--- src/rtl/mem_arb_pkg.sv ---
// mem_arb_pkg: shared types and width defaults for the memory arbiter.
package mem_arb_pkg;
    localparam int ADDR_W_DEFAULT = 16;
    localparam int DATA_W_DEFAULT = 16;
    typedef enum logic [1:0] {ARB_IDLE, ARB_SERVE_I, ARB_SERVE_D} arb_state_t;
    typedef enum logic {PORT_I, PORT_D} port_t;
endpackage

--- src/rtl/mem_arb_grant.sv ---
// mem_arb_grant: picks the winning port; MEM_ARB_ROUND_ROBIN_EN adds a last_grant register for alternation.
module mem_arb_grant
    import mem_arb_pkg::*;
(
`ifdef MEM_ARB_ROUND_ROBIN_EN
    input  logic       clk,
    input  logic       rst_n,
    input  logic       grant,
`endif
    input  logic [1:0] req,
    output port_t      winner
);
`ifdef MEM_ARB_ROUND_ROBIN_EN
    port_t last_grant;
    always_ff @(posedge clk or negedge rst_n) begin
        if (!rst_n) last_grant <= PORT_I;
        else if (grant) last_grant <= winner;
    end
    // Contention goes to whichever port did not win last time.
    always_comb winner = &req ? (last_grant == PORT_D ? PORT_I : PORT_D)
                              : (req[PORT_D] ? PORT_D : PORT_I);
`else
    always_comb winner = req[PORT_D] ? PORT_D : PORT_I;
`endif
endmodule

--- src/rtl/mem_arbiter.sv ---
// mem_arbiter: shares one memory port between fetch and data requesters; MEM_ARB_ROUND_ROBIN_EN selects round-robin instead of data priority.
module mem_arbiter
    import mem_arb_pkg::*;
#(
    parameter int ADDR_W = ADDR_W_DEFAULT,
    parameter int DATA_W = DATA_W_DEFAULT
) (
    input  logic                clk,
    input  logic                rst_n,
    input  logic                i_read,
    input  logic [ADDR_W-1:0]   i_address,
    output logic [DATA_W-1:0]   i_rdata,
    output logic                i_resp,
    input  logic                d_read,
    input  logic                d_write,
    input  logic [DATA_W/8-1:0] d_byte_enable,
    input  logic [ADDR_W-1:0]   d_address,
    input  logic [DATA_W-1:0]   d_wdata,
    output logic [DATA_W-1:0]   d_rdata,
    output logic                d_resp,
    output logic                mem_read,
    output logic                mem_write,
    output logic [DATA_W/8-1:0] mem_byte_enable,
    output logic [ADDR_W-1:0]   mem_address,
    output logic [DATA_W-1:0]   mem_wdata,
    input  logic                mem_resp,
    input  logic [DATA_W-1:0]   mem_rdata
);
    arb_state_t state, state_nxt;
    port_t      winner;
    logic [1:0] req;
    logic       load, done, win_wr;
    assign req = {d_read | d_write, i_read};
    mem_arb_grant u_grant (
`ifdef MEM_ARB_ROUND_ROBIN_EN
        .clk    (clk),
        .rst_n  (rst_n),
        .grant  (load),
`endif
        .req    (req),
        .winner (winner)
    );
    always_ff @(posedge clk or negedge rst_n) begin
        if (!rst_n) state <= ARB_IDLE;
        else state <= state_nxt;
    end
    always_comb begin
        load      = state == ARB_IDLE && |req;
        done      = state != ARB_IDLE && mem_resp;
        i_resp    = state == ARB_SERVE_I && mem_resp;
        d_resp    = state == ARB_SERVE_D && mem_resp;
        win_wr    = winner == PORT_D && d_write;
        state_nxt = state;
        if (load) state_nxt = winner == PORT_D ? ARB_SERVE_D : ARB_SERVE_I;
        else if (done) state_nxt = ARB_IDLE;
    end
    assign i_rdata = mem_rdata;
    assign d_rdata = mem_rdata;
    // Memory sees only these captured values, so requester changes mid-transaction are invisible to it.
    always_ff @(posedge clk or negedge rst_n) begin
        if (!rst_n) begin
            mem_read        <= 1'b0;
            mem_write       <= 1'b0;
            mem_byte_enable <= '0;
            mem_address     <= '0;
            mem_wdata       <= '0;
        end else if (load) begin
            mem_read        <= !win_wr;
            mem_write       <= win_wr;
            mem_byte_enable <= win_wr ? d_byte_enable : '1;
            mem_address     <= winner == PORT_D ? d_address : i_address;
            mem_wdata       <= winner == PORT_D ? d_wdata : '0;
        end else if (done) begin
            mem_read        <= 1'b0;
            mem_write       <= 1'b0;
        end
    end
endmodule

--- config.mk ---
export PLATFORM = ihp-sg13g2
export DESIGN_NAME = mem_arbiter
export DESIGN_NICKNAME = d
export VERILOG_FILES = /design/src/rtl/mem_arb_pkg.sv /design/src/rtl/mem_arb_grant.sv /design/src/rtl/mem_arbiter.sv
export SDC_FILE = /design/constraint.sdc
export NUM_CORES = 1
export LEC_CHECK = 0
export BUFFER_PORTS_ARGS = -buffer_cell sg13g2_buf_2
export CORE_ASPECT_RATIO = 0.6
export CORE_UTILIZATION = 47
export DETAILED_ROUTE_END_ITERATION = 6
export PLACE_DENSITY = 0.87
export SLEW_MARGIN = 20
export SYNTH_ARGS = -nofsm -noshare
export SYNTH_HDL_FRONTEND = slang
export SYNTH_SLANG_ARGS = --single-unit
--- constraint.sdc ---
create_clock -name clk -period 1.4 [get_ports clk]
set_input_delay 0.14 -clock clk [delete_from_list [all_inputs] [get_ports clk]]
set_output_delay 0.14 -clock clk [all_outputs]
set_load 0.02 [all_outputs]
* Word level (Yosys, flattened, before mapping)
Cells that the tools add are included.
** Word-level totals
- Register bits after elaboration :: 38
- Input port bits :: 72
- Output and inout port bits :: 70
- Logic and storage cells :: 29
** Operators by class
- Eq/ne operators :: 2
- Multiplexer cells :: 10
- Bitwise gates (word level) :: 1
- Reduce and logical (&&, ||, !) cells :: 10
** Operator list (number)
- 16-bit two-way mux :: 2
- 2-bit two-way mux :: 4
- 1-bit logical AND :: 5
- 1-bit two-way mux :: 4
- 2-bit nonzero test :: 2
- 2-bit by 1-bit equality test with 1-bit output (second input constant) :: 1
- 2-bit equality test (second input constant) :: 1
- 2-bit logical NOT :: 1
- 2-bit OR reduction :: 1
- 1-bit logical NOT :: 1
- 1-bit bitwise OR :: 1

* Depth between registers and ports, before layout
Gate-level depths: netlist of the first run.
- Depth in word-level cells :: 5
- Mapped depth :: 6
- Gate-level depth less buffers :: 3

* Hierarchy
From an unflattened synthesis of the first run, not the netlist that was laid out.
** Unflattened totals
- Cells, all modules :: 168
- Area, all modules :: 3585.2 um^2
** Modules (own cells, without submodules)
- mem_arbiter :: instances 1, cells each 167, area each 3578.0 um^2
- mem_arb_grant :: instances 1, cells each 1, area each 7.3 um^2

* Worst setup path after synthesis of the first run
OpenSTA, ideal clock, no wires.
- Kind :: register -> register
- Start :: register state[0]
- End :: register mem_address[10]
- Library setup time :: 0.122 ns
- Data arrival time :: 0.718 ns
- Required time :: 1.278 ns
- Path slack :: 0.560 ns
- Cell stages (with the launch flop) :: 6
- Path buffers :: 2
- Period minus slack after synthesis :: 0.840 ns
- Cell sequence :: dfrbpq_1 nor2_2 nor2b_2 buf_8 buf_8 mux2_1
** Between the ends
- Cells in the longest elaborated chain, start to end :: 2
** RTL lines
- start: declaration :: RTL line mem_arbiter.sv:29 : arb_state_t state, state_nxt;
- start signal: assignment :: RTL line mem_arbiter.sv:45 : else state <= state_nxt;
- 2-bit logical NOT :: RTL line mem_arbiter.sv:48 : load = state == ARB_IDLE && |req;
- 1-bit logical AND :: RTL line mem_arbiter.sv:48
- end signal: assignment :: RTL line mem_arbiter.sv:71 : mem_address <= winner == PORT_D ? d_address : i_address;
- end: declaration :: RTL line mem_arbiter.sv:24 : output logic [ADDR_W-1:0] mem_address,
Every way passes these cells.
A chain may end at the register's enable or synchronous reset.

* Worst setup path in the final report of the first run
- Start :: register state[0]
- End :: register mem_read
** Between the ends
- Cells in the longest elaborated chain, start to end :: 3
- Elaborated cells on any way between the ends :: 6
- Those cells by class :: mux: 1; reduce/logical: 5
** RTL lines
- 2-bit logical NOT / 2-bit nonzero test (equally long branches) :: RTL line mem_arbiter.sv:48, mem_arbiter.sv:49
- 1-bit logical AND (on tied branches) :: RTL line mem_arbiter.sv:48, mem_arbiter.sv:49
- 1-bit two-way mux / 2-bit nonzero test (equally long branches)
- end signal: assignment :: RTL line mem_arbiter.sv:68 : mem_read <= !win_wr;
- end: declaration :: RTL line mem_arbiter.sv:21 : output logic mem_read,
Parallel ways exist; a longest one is shown, timed or not.

==> results of run 1 <==
cell families (layout without fill, tap and decap cells):
logic type	Yosys count	count (layout)	synth area share, %
mux	33	33	17.2
compound gates	24	24	6.37
flops	38	38	53.6
simple gates	30	30	7.94
buf+inv	63	145	14.9
final cells by class:
| class | count | area, µm² | share of cell area, % |
|---|---|---|---|
| clock buffer | 9 | 131 | 3.10 |
| inverter | 21 | 114 | 2.72 |
| clock inverter | 2 | 10.9 | 0.259 |
| timing repair buffer | 113 | 996 | 23.7 |
| sequential | 38 | 1860 | 44.2 |
| multi-input combinational | 87 | 1100 | 26.0 |
worst max path at each step:
| stage | start | end | slack [ns] | cells after the start |
|---|---|---|---|---|
| 2_1_floorplan | state[0] | mem_address[10] | 0.56 | 5 |
| 3_3_place_gp | state[0] | mem_address[8] | 0.34 | 4 |
| 3_5_place_dp | d_write | mem_address[12] | 0.29 | 5 |
| 4_1_cts | state[0] | mem_read | 0.31 | 5 |
| 5_1_grt | state[0] | mem_read | 0.24 | 5 |
| 6_report | state[0] | mem_read | 0.32 | 5 |
power groups by stage:
stage | clock network (W) | registers, W | logic, W
CTS | 0.000489 | 0.00232 | 0.00138
global placement | 0 | 0.00232 | 0.00135
finish | 0.000473 | 0.00232 | 0.00135
global route | 0.000534 | 0.00236 | 0.00147
floorplan | 0 | 0.00258 | 0.000630
detailed placement | 0 | 0.00233 | 0.00137
registers in the layout (all words and copies together) (netlist names):
name	cells
mem_address	16
mem_byte_enable	2
mem_read	1
mem_wdata	16
mem_write	1
state	2
worst max-delay path: cells and delay by family (launching register included):
family | cells | cell delay (ns)
mux | 1 | 0.16
buf+inv | 2 | 0.37
simple gates | 1 | 0.07
compound gates | 1 | 0.15
flops | 1 | 0.21
metrics by stage:
step                      instances  utilization, %
after floorplan                 188               -
after global placement          259            57.3
after detailed placement        259            57.3
after CTS                       270            59.3
after global routing            270            59.3
final                           270            59.3
metal layers:
| layer | wire length, µm | vias to the layer above | track usage [%] |
|---|---|---|---|
| Metal1 | - | 786 | - |
| Metal2 | 4040 | 632 | 17.8 |
| Metal3 | 3220 | 27 | 10.4 |
| Metal4 | 75 | 0 | 0.125 |
| Metal5 | 0 | - | 0 |
layout by cell type, fill, tap and decap left out:
cell,instances
buf_2,93
dfrbpq_1,38
mux2_1,33
inv_1,23
o21ai_1,22
buf_1,19
nand3_1,17
buf_4,10
nor2_1,3
a22oi_1,2
and3_1,2
nand2_1,2
and2_1,1
nor3_1,1
nor2_2,1
nor2b_2,1
or2_1,1
nor2b_1,1
==> metrics.md, run 1 <==
| Metric | Value |
|---|---|
| Outcome | finished clean |
| Largest net degree at the start of global routing | 9 |
| CTS max path bufs | 2 |
| Slowest Stage Delay on Critical Path | 0.21 ns |
| Pint | 0.00300 W |
| NumNets Final | 342 |
| CTS tree | built |
| Synth top cells by count | dfrbpq_1 (38), buf_1 (34), mux2_1 (33), o21ai_1 (22), inv_1 (21) |
| Fin. Hold Viols | 0 |
| Die area | 14800 µm² |
| Aggregate global-route resource usage | 6.86% |
| Setup bufs post-CTS | 0 |
| Endpoint, Worst Hold | mem_wdata[13] |
| Buffers on Ports | 93 |
| Share of cells above drive strength 1 | 38.9% |
| CTS resizes | 0 |
| Max-slew violation count | 0 |
| CTS H-tree depth | 3 |
| Switching Share | 27.4% |
| Core ar. | 7090 µm² |
| Total power | 0.00414 W |
| Final worst path period share | 76.9% |
| Die H | 102 µm |
| Syn-to-layout area delta | 21.1% |
| Min Tclk post-route | 1.08 ns |
| Vias in the first global route | 1580 |
| First-pass GRT wire length | 11100 µm |
| Synth top area cells | dfrbpq_1 (54%), mux2_1 (17%), buf_1 (7.1%) |
| Tap cells | 0 |
| Clock Latency Late Sink | 0.22 ns |
| Worst reg2reg setup slack | 0.32 ns |
| Final setup vio count | 0 |
| Startpoint type of the worst setup path | flop |
| Vias | 1445 |
| Final WS setup | 0.323 ns |
| #FFs+latches synth | 38 |
| Fmax | 929 MHz |
| Setup TNS Final | 0 ns |
| Reg clk slew, reported paths | 0.04 ns |
| Die W | 146 µm |
| Leak | 206 nW |
| Via density | 5.35 |
| Pre-Repair DR Iteration Count | 4 |
| Hold WS | 0.0794 ns |
| DRC Markers | 0 |
| Worst hold-check path type | input pin to flop |
| HP Start | d_wdata[13] |
| Slew @ Worst Pin | 0.232 ns |
| Max-fanout violation count | 0 |
| Yosys top cell area share | 53.6% |
| Yosys top cell by area | dfrbpq_1 |
| Crit path DAT | 1.19 ns |
| Clk pwr share | 11.4% |
| Worst reg2reg endpoint | mem_read |
| Syn avg cell area | 18.5 µm² |
| Synth cell types | 19 |
| Initial antenna violation count | 0 |
| Place WS | 0.286 ns |
| Power Density | 982 nW/µm² |
| GRT overflow | 0 |
| Syn Inst Count | 188 |
| Routed wire length per instance | 27.2 µm |
| Post-Synthesis Cell Area | 3470 µm² |
| Register-to-Register Path Depth | 5 |
| Area after DPL | 4070 µm² |
| NetSw | 0.00113 W |
| Final HPWL DP | 6060 µm |
| Critical path capture point type | flop |
| Final WL | 7330 µm |
| Reg power frac | 56.0% |
| Gate power share | 32.5% |
| Min-Delay Path Depth | 3 |
| Synth Flop Type | dfrbpq_1 |
| Crit-path most repeated cell | buf_1 |
| # rows | 17 |
| Clk Tree Root Cell | buf_4 |
| Post-route clock skew | 0.00322 ns |
| R2R Path Start | state[0] |
| Design area | 4210 µm² |
| CP required | 1.51 ns |
| Synth Net Count | 260 |
| Worst Setup Path Type | flop to flop |
| Maxcap violations | 0 |
| IO Pins | 142 |
| YS warnings | 1 |
| Diode count | 0 |
| RSZ-0062 raised after global routing | false |
| Max-slew headroom | 90.7% |
| Clock sinks | 38 |
| VDD IR-drop max | 8.84 mV |
| FILL cells | 387 |
| DRT antenna net count | 0 |
| Hold-fix buffers, CTS | 0 |
| Register area share after synthesis | 53.6% |
| Crit path cell chain | nor2_2 -> buf_1 -> buf_1 -> o21ai_1 -> mux2_1 |
| Slowest CP cell | dfrbpq_1 |
| Final GP Congestion | 0.530 |
| Crit Path Max Fanout | 8 |
| Starting Density | 49.0% |
| Drt initial violations | 109 |
| CTS Buf Count | 9 |
| Most instantiated library cell after synthesis | dfrbpq_1 |
Note: power is estimated with default switching activity, not from simulation.
==> inputs of run 2 (changes only) <==
- CORE_UTILIZATION: 47 -> 44
- PLACE_DENSITY: 0.87 -> 0.82
- clock period: 1.4 -> 1 ns (I/O delays scaled with it)
==> metrics.md, run 2 (same netlist as run 1, synthesis figures left out) <==
| Metric | Value |
|---|---|
| Inst Count DP | 258 (-0.39%) |
| WL Metal2 | 4250 µm (+5.3%) |
| Min Tclk post-route | 0.952 ns (-0.125 ns) |
| Fin. Hold Viols | 0 (unchanged) |
| Slowest CP cell | dfrbpq_1 |
| Metal4 WL post-DR | 105 µm (+40%) |
| Endpoint, Worst Hold | mem_wdata[13] |
| Routed wire length per instance | 28.5 µm (+5.0%) |
| Max-slew headroom | 90.9% (+0.15 points) |
| Clk Tree Root Cell | buf_4 |
| Final HPWL DP | 6480 µm (+6.8%) |
| CTS max path bufs | 2 (unchanged) |
| Biggest regs | mem_address (16), mem_wdata (16) |
| Slew @ Worst Pin | 0.228 ns (-0.00380 ns) |
| Clock Latency Late Sink | 0.22 ns (about the same) |
| Drt initial violations | 94 (-14%) |
| Finished Core Util | 58.1% (-1.3 points) |
| CTS tree | built |
| Buffers on Ports | 93 (unchanged) |
| Final GP Congestion | 0.523 (-1.4%) |
| Crit path DAT | 1.05 ns (-0.14 ns) |
| VDD IR-drop max | 14.0 mV (+58%) |
| Pre-Repair DR Iteration Count | 4 (unchanged) |
| Share of cells above drive strength 1 | 41.2% (+2.3 points) |
| Max-slew violation count | 0 (unchanged) |
| GRT overflow | 0 (unchanged) |
| Hold-fix buffers, CTS | 0 (unchanged) |
| CTS H-tree depth | 3 (unchanged) |
| Register-to-Register Path Depth | 4 (-1) |
| Via density | 5.53 (+3.2%) |
| RSZ-0062 raised after global routing | true |
| Aggregate global-route resource usage | 6.96% (+0.10 points) |
| Syn-to-layout area delta | 22.7% |
| IO Pins | 142 (unchanged) |
| CP top delay family | simple AND/OR/NAND/NOR gates |
| Worst Setup Path Type | flop to flop |
| Vias | 1503 (+4.0%) |
| # rows | 17 (unchanged) |
| Worst reg2reg endpoint | mem_address[14] |
| Die W | 150 µm (+2.5%) |
| DRT antenna net count | 0 (unchanged) |
| First-pass GRT wire length | 11600 µm (+5.1%) |
| Most frequent cells in the layout | buf_2 (97), dfrbpq_1 (38), mux2_1 (33) |
| Final worst path period share | 95.2% (+18 points) |
| CTS Buf Count | 9 (unchanged) |
| Setup TNS Final | 0 ns (unchanged) |
| Reg clk slew, reported paths | 0.04 ns (about the same) |
| Crit Path Max Fanout | 8 (unchanged) |
| Total power | 0.00590 W (+43%) |
| Largest net degree at the start of global routing | 9 (unchanged) |
| Post-route insts no fill | 272 (+0.74%) |
| NumNets Final | 344 (+0.58%) |
| Clock sinks | 38 (unchanged) |
| WP buf/inv | 1 (-1) |
| Starting Density | 47.3% (-1.6 points) |
| Critical path capture point type | flop |
| Final setup vio count | 0 (unchanged) |
| Diode count | 0 (unchanged) |
| Vias in the first global route | 1637 (+3.6%) |
| Post-route clock skew | 0.00516 ns (+0.00193 ns) |
| Core ar. | 7340 µm² (+3.5%) |
| WL Metal3 | 3400 µm (+5.6%) |
| Max-fanout violation count | 0 (unchanged) |
| Fmax | 1050 MHz (+13%) |
| Crit path cell chain | nor2_2 -> nor2b_2 -> buf_4 -> mux2_1 |
| DRC Markers | 0 (unchanged) |
| Die area | 15500 µm² (+4.8%) |
| Initial antenna violation count | 0 (unchanged) |
| Outcome | finished clean |
| Slowest Stage Delay on Critical Path | 0.21 ns (about the same) |
| Worst hold-check path type | input pin to flop |
| HP Start | d_wdata[13] |
| CP required | 1.10 ns (-0.41 ns) |
| Final WL | 7750 µm (+5.8%) |
| R2R Path Start | state[0] |
| Maxcap violations | 0 (unchanged) |
| Leak | 219 nW (+5.9%) |
| Die H | 104 µm (+2.2%) |
| Most common cell after layout, fill and taps aside | buf_2 |
| Worst reg2reg setup slack | 0.05 ns (-0.27 ns) |
| Tap cells | 0 (unchanged) |
| Startpoint type of the worst setup path | flop |
| Min-Delay Path Depth | 3 (unchanged) |
| Power Density | 1380 nW/µm² (+41%) |
-- run 2: cell count changes in the layout (fill, tap and decap cells not counted) --
| cell | previous run | this run |
|---|---|---|
| buf_2 | 93 | 97 |
| buf_1 | 19 | 14 |
| buf_8 | 0 | 1 |
| buf_4 | 10 | 12 |
-- run 2: worst register-to-register path, stage by stage, from the launching register on --
cell and delay [ns]:
dfrbpq_1 0.21, nor2_2 0.08, nor2b_2 0.20, buf_4 0.18
mux2_1 0.17
-- run 2: per-layer routing --
metal   track usage (%)  up-vias  part of all wire [%]
Metal2             17.3      684                    55
Metal3             11.1       29                    44
Metal1                -      790                     -
Metal4            0.148        0                   1.4
Metal5                0        -                     0
-- run 2: how the worst max path moves through the flow --
stage | to | startpoint | cells past startpoint
after floorplan | mem_address[10] | state[0] | 5
after global placement | mem_wdata[1] | d_write | 6
after detailed placement | mem_wdata[1] | d_write | 6
after CTS | mem_address[14] | state[0] | 4
after global routing | mem_address[8] | state[0] | 4
final | mem_address[14] | state[0] | 4
-- run 2: timing repair --
item | CTS | global route
endpoints found under the setup margin | 0 | 23
setup buffers | 0 | 3
resized for setup | 0 | 3
-- run 2: stage by stage --
step	setup slack, ns	hold WS (ns)	cell area [µm²]
CTS	0.0171	0.0280	4230
floorplan	0.160	0.174	3470
global route	-0.0208	0.0244	4260
global placement	0.0405	0.200	4090
detailed placement	0.00346	0.200	4090
finish	0.0484	0.0407	4260
-- run 2: area by class of cell --
cell class / instances / area [µm²]
Multi-Input combinational cell: 87 / 1100
Fill cell: 401 / 3080
Clock buffer: 9 / 131
Clock inverter: 2 / 10.9
Sequential cell: 38 / 1860
Inverter: 21 / 114
Timing Repair Buffer: 115 / 1050
-- run 2: power by group --
group          total, W  switching, W  internal, W
clock          0.000660      0.000325     0.000335
combinational   0.00199       0.00106     0.000923
sequential      0.00325      0.000240      0.00301
==> inputs of run 3 (changes only) <==
- CELL_PAD_IN_SITES_DETAIL_PLACEMENT: default -> 1
- CELL_PAD_IN_SITES_GLOBAL_PLACEMENT: default -> 2
- CORE_UTILIZATION: 44 -> 26
==> metrics.md, run 3 (same netlist as run 1, synthesis figures left out) <==
| Metric | Value |
|---|---|
| Outcome | finished clean |
| Slew @ Worst Pin | 0.190 ns (-0.0384 ns) |
| Min Tclk post-route | 0.910 ns (-0.0418 ns) |
| Final HPWL DP | 7090 µm (+9.4%) |
| Area after DPL | 4180 µm² (+2.0%) |
| Syn-to-layout area delta | 27.9% |
| Final worst path period share | 91.0% (-4.2 points) |
| Final GP Congestion | 0.531 (+1.6%) |
| Design area | 4440 µm² (+4.3%) |
| Pre-Repair DR Iteration Count | 4 (unchanged) |
| DRC Markers | 0 (unchanged) |
| Max-slew headroom | 92.4% (+1.5 points) |
| First-pass GRT wire length | 12200 µm (+4.7%) |
| CP top delay family | buffers and inverters |
| Leak | 539 nW (+150%) |
| GR Util Metal3 | 9.23% (-1.9 points) |
| Power Density | 1430 nW/µm² (+3.1%) |
| Biggest regs | mem_address (16), mem_wdata (16) |
| Max-fanout violation count | 0 (unchanged) |
| Clk Tree Root Cell | buf_8 |
| CTS max path bufs | 2 (unchanged) |
| Drt initial violations | 56 (-40%) |
| Maxcap violations | 0 (unchanged) |
| CP required | 1.05 ns (-0.05 ns) |
| Metal4 WL post-DR | 26 µm (-75%) |
| Crit-path most repeated cell | buf_1 |
| Routed wire length per instance | 29.8 µm (+4.7%) |
| CTS tree | built |
| Slowest CP cell | dfrbpq_1 |
| Clock sinks | 38 (unchanged) |
| RSZ-0062 raised after global routing | false |
| Share of cells above drive strength 1 | 41.8% (+0.61 points) |
| Crit path cell chain | nor2_2 -> nor2b_2 -> buf_8 -> buf_1 -> buf_1 -> mux2_1 |
| Worst hold-check path type | input pin to flop |
| WL Metal2 | 4160 µm (-2.1%) |
| NumNets Final | 352 (+2.3%) |
| Final WL | 8350 µm (+7.7%) |
| Most Crowded Layer GR | Metal2 |
| Place WS | 0.0219 ns (+0.0185 ns) |
| Via density | 5.16 (-6.6%) |
| GRT overflow | 0 (unchanged) |
| Starting Density | 26.9% (-20 points) |
| Tap cells | 0 (unchanged) |
| Initial antenna violation count | 0 (unchanged) |
| Post-route clock skew | 0.00266 ns (-0.00250 ns) |
| Diode count | 0 (unchanged) |
| IO Pins | 142 (unchanged) |
| Final WS setup | 0.0902 ns (+0.0418 ns) |
| Max-slew violation count | 0 (unchanged) |
| Vias in the first global route | 1754 (+7.1%) |
| Most common cell after layout, fill and taps aside | buf_2 |
| Core ar. | 12900 µm² (+76%) |
| Crit path DAT | 0.96 ns (-0.09 ns) |
| Aggregate global-route resource usage | 4.89% (-2.1 points) |
| Metal4 Usage GRT | 0.0588% (-0.089 points) |
| Die area | 22900 µm² (+48%) |
| WL Metal3 | 4170 µm (+23%) |
| Setup TNS Final | 0 ns (unchanged) |
| Vias | 1445 (-3.9%) |
| Slowest Stage Delay on Critical Path | 0.20 ns (about the same) |
| DRT antenna net count | 0 (unchanged) |
| Most frequent cells in the layout | buf_2 (101), dfrbpq_1 (38), mux2_1 (33) |
| # rows | 23 (+6) |
| Fin. Hold Viols | 0 (unchanged) |
| Critical path capture point type | flop |
| Worst Setup Path Type | flop to flop |
| Buffers on Ports | 93 (unchanged) |
| FILL cells | 925 (+130%) |
| Die W | 184 µm (+23%) |
| VDD IR-drop max | 9.67 mV (-31%) |
| Largest net degree at the start of global routing | 9 (unchanged) |
| WP buf/inv | 3 (+2) |
| Final setup vio count | 0 (unchanged) |
| CTS Buf Count | 9 (unchanged) |
| Metal2 GRT Util | 10.3% (-7.0 points) |
| Fmax | 1100 MHz (+4.6%) |
| Crit Path Max Fanout | 6 (-2) |
| Reg clk slew, reported paths | 0.03 ns (about the same) |
| Clock Latency Late Sink | 0.17 ns (-0.05 ns) |
| Hold-fix buffers, CTS | 0 (unchanged) |
| Startpoint type of the worst setup path | flop |
| CTS H-tree depth | 3 (unchanged) |
| Hold WS | 0.101 ns (+0.0605 ns) |
| Die H | 125 µm (+20%) |
==> run 3: what timing repair did <==
action | in CTS | in global routing
resized for setup | 0 | 3
setup buffers | 0 | 3
setup endpoints to repair | 0 | 26
hold endpoints to repair | 0 | 0
==> run 3: metal layers <==
metal	part of all wire, %	vias to the layer above
Metal1	-	807
Metal2	50	632
Metal3	50	6
Metal4	0.31	0
Metal5	0	-
==> run 3: cell type report <==
cell class	count	area (µm²)	share of cell area (%)
sequential	38	1860	41.9
timing repair buffer	123	1150	25.8
multi-input combinational	87	1100	24.7
clock buffer	9	212	4.78
inverter	21	114	2.57
clock inverter	2	10.9	0.245
==> run 3: worst paths after layout <==
kind	slack, ns	end	depth (start not counted)	from
min in group asynchronous	0.19	mem_read	1	rst_n
worst min-delay path	0.10	mem_wdata[3]	3	d_wdata[3]
worst max register to register	0.09	mem_address[5]	6	state[0]
worst max-delay path	0.09	mem_address[5]	6	state[0]
worst min register to register	0.30	mem_wdata[1]	2	mem_wdata[1]
max in group asynchronous	0.54	mem_wdata[6]	3	rst_n
==> run 3: where the power goes <==
| group | total, W | switching, W | internal (W) |
|---|---|---|---|
| logic | 0.00202 | 0.00107 | 0.000955 |
| clock network | 0.00106 | 0.000390 | 0.000665 |
| registers | 0.00326 | 0.000241 | 0.00302 |
| total | 0.00633 | 0.00170 | 0.00464 |
==> run 3: worst reg2reg max path: stages, from the launching register on <==
cell and delay [ns]:
dfrbpq_1 0.20, nor2_2 0.07, nor2b_2 0.13, buf_8 0.10
buf_1 0.07, buf_1 0.07, mux2_1 0.15
==> run 3: per-stage QoR <==
stage               std cells  power, W  utilization, %
finish                    280   0.00633            34.3
global route              280   0.00669            34.3
CTS                       277   0.00637            34.0
detailed placement        266   0.00529            32.3
global placement          266   0.00525            32.3
floorplan                 188   0.00450               -
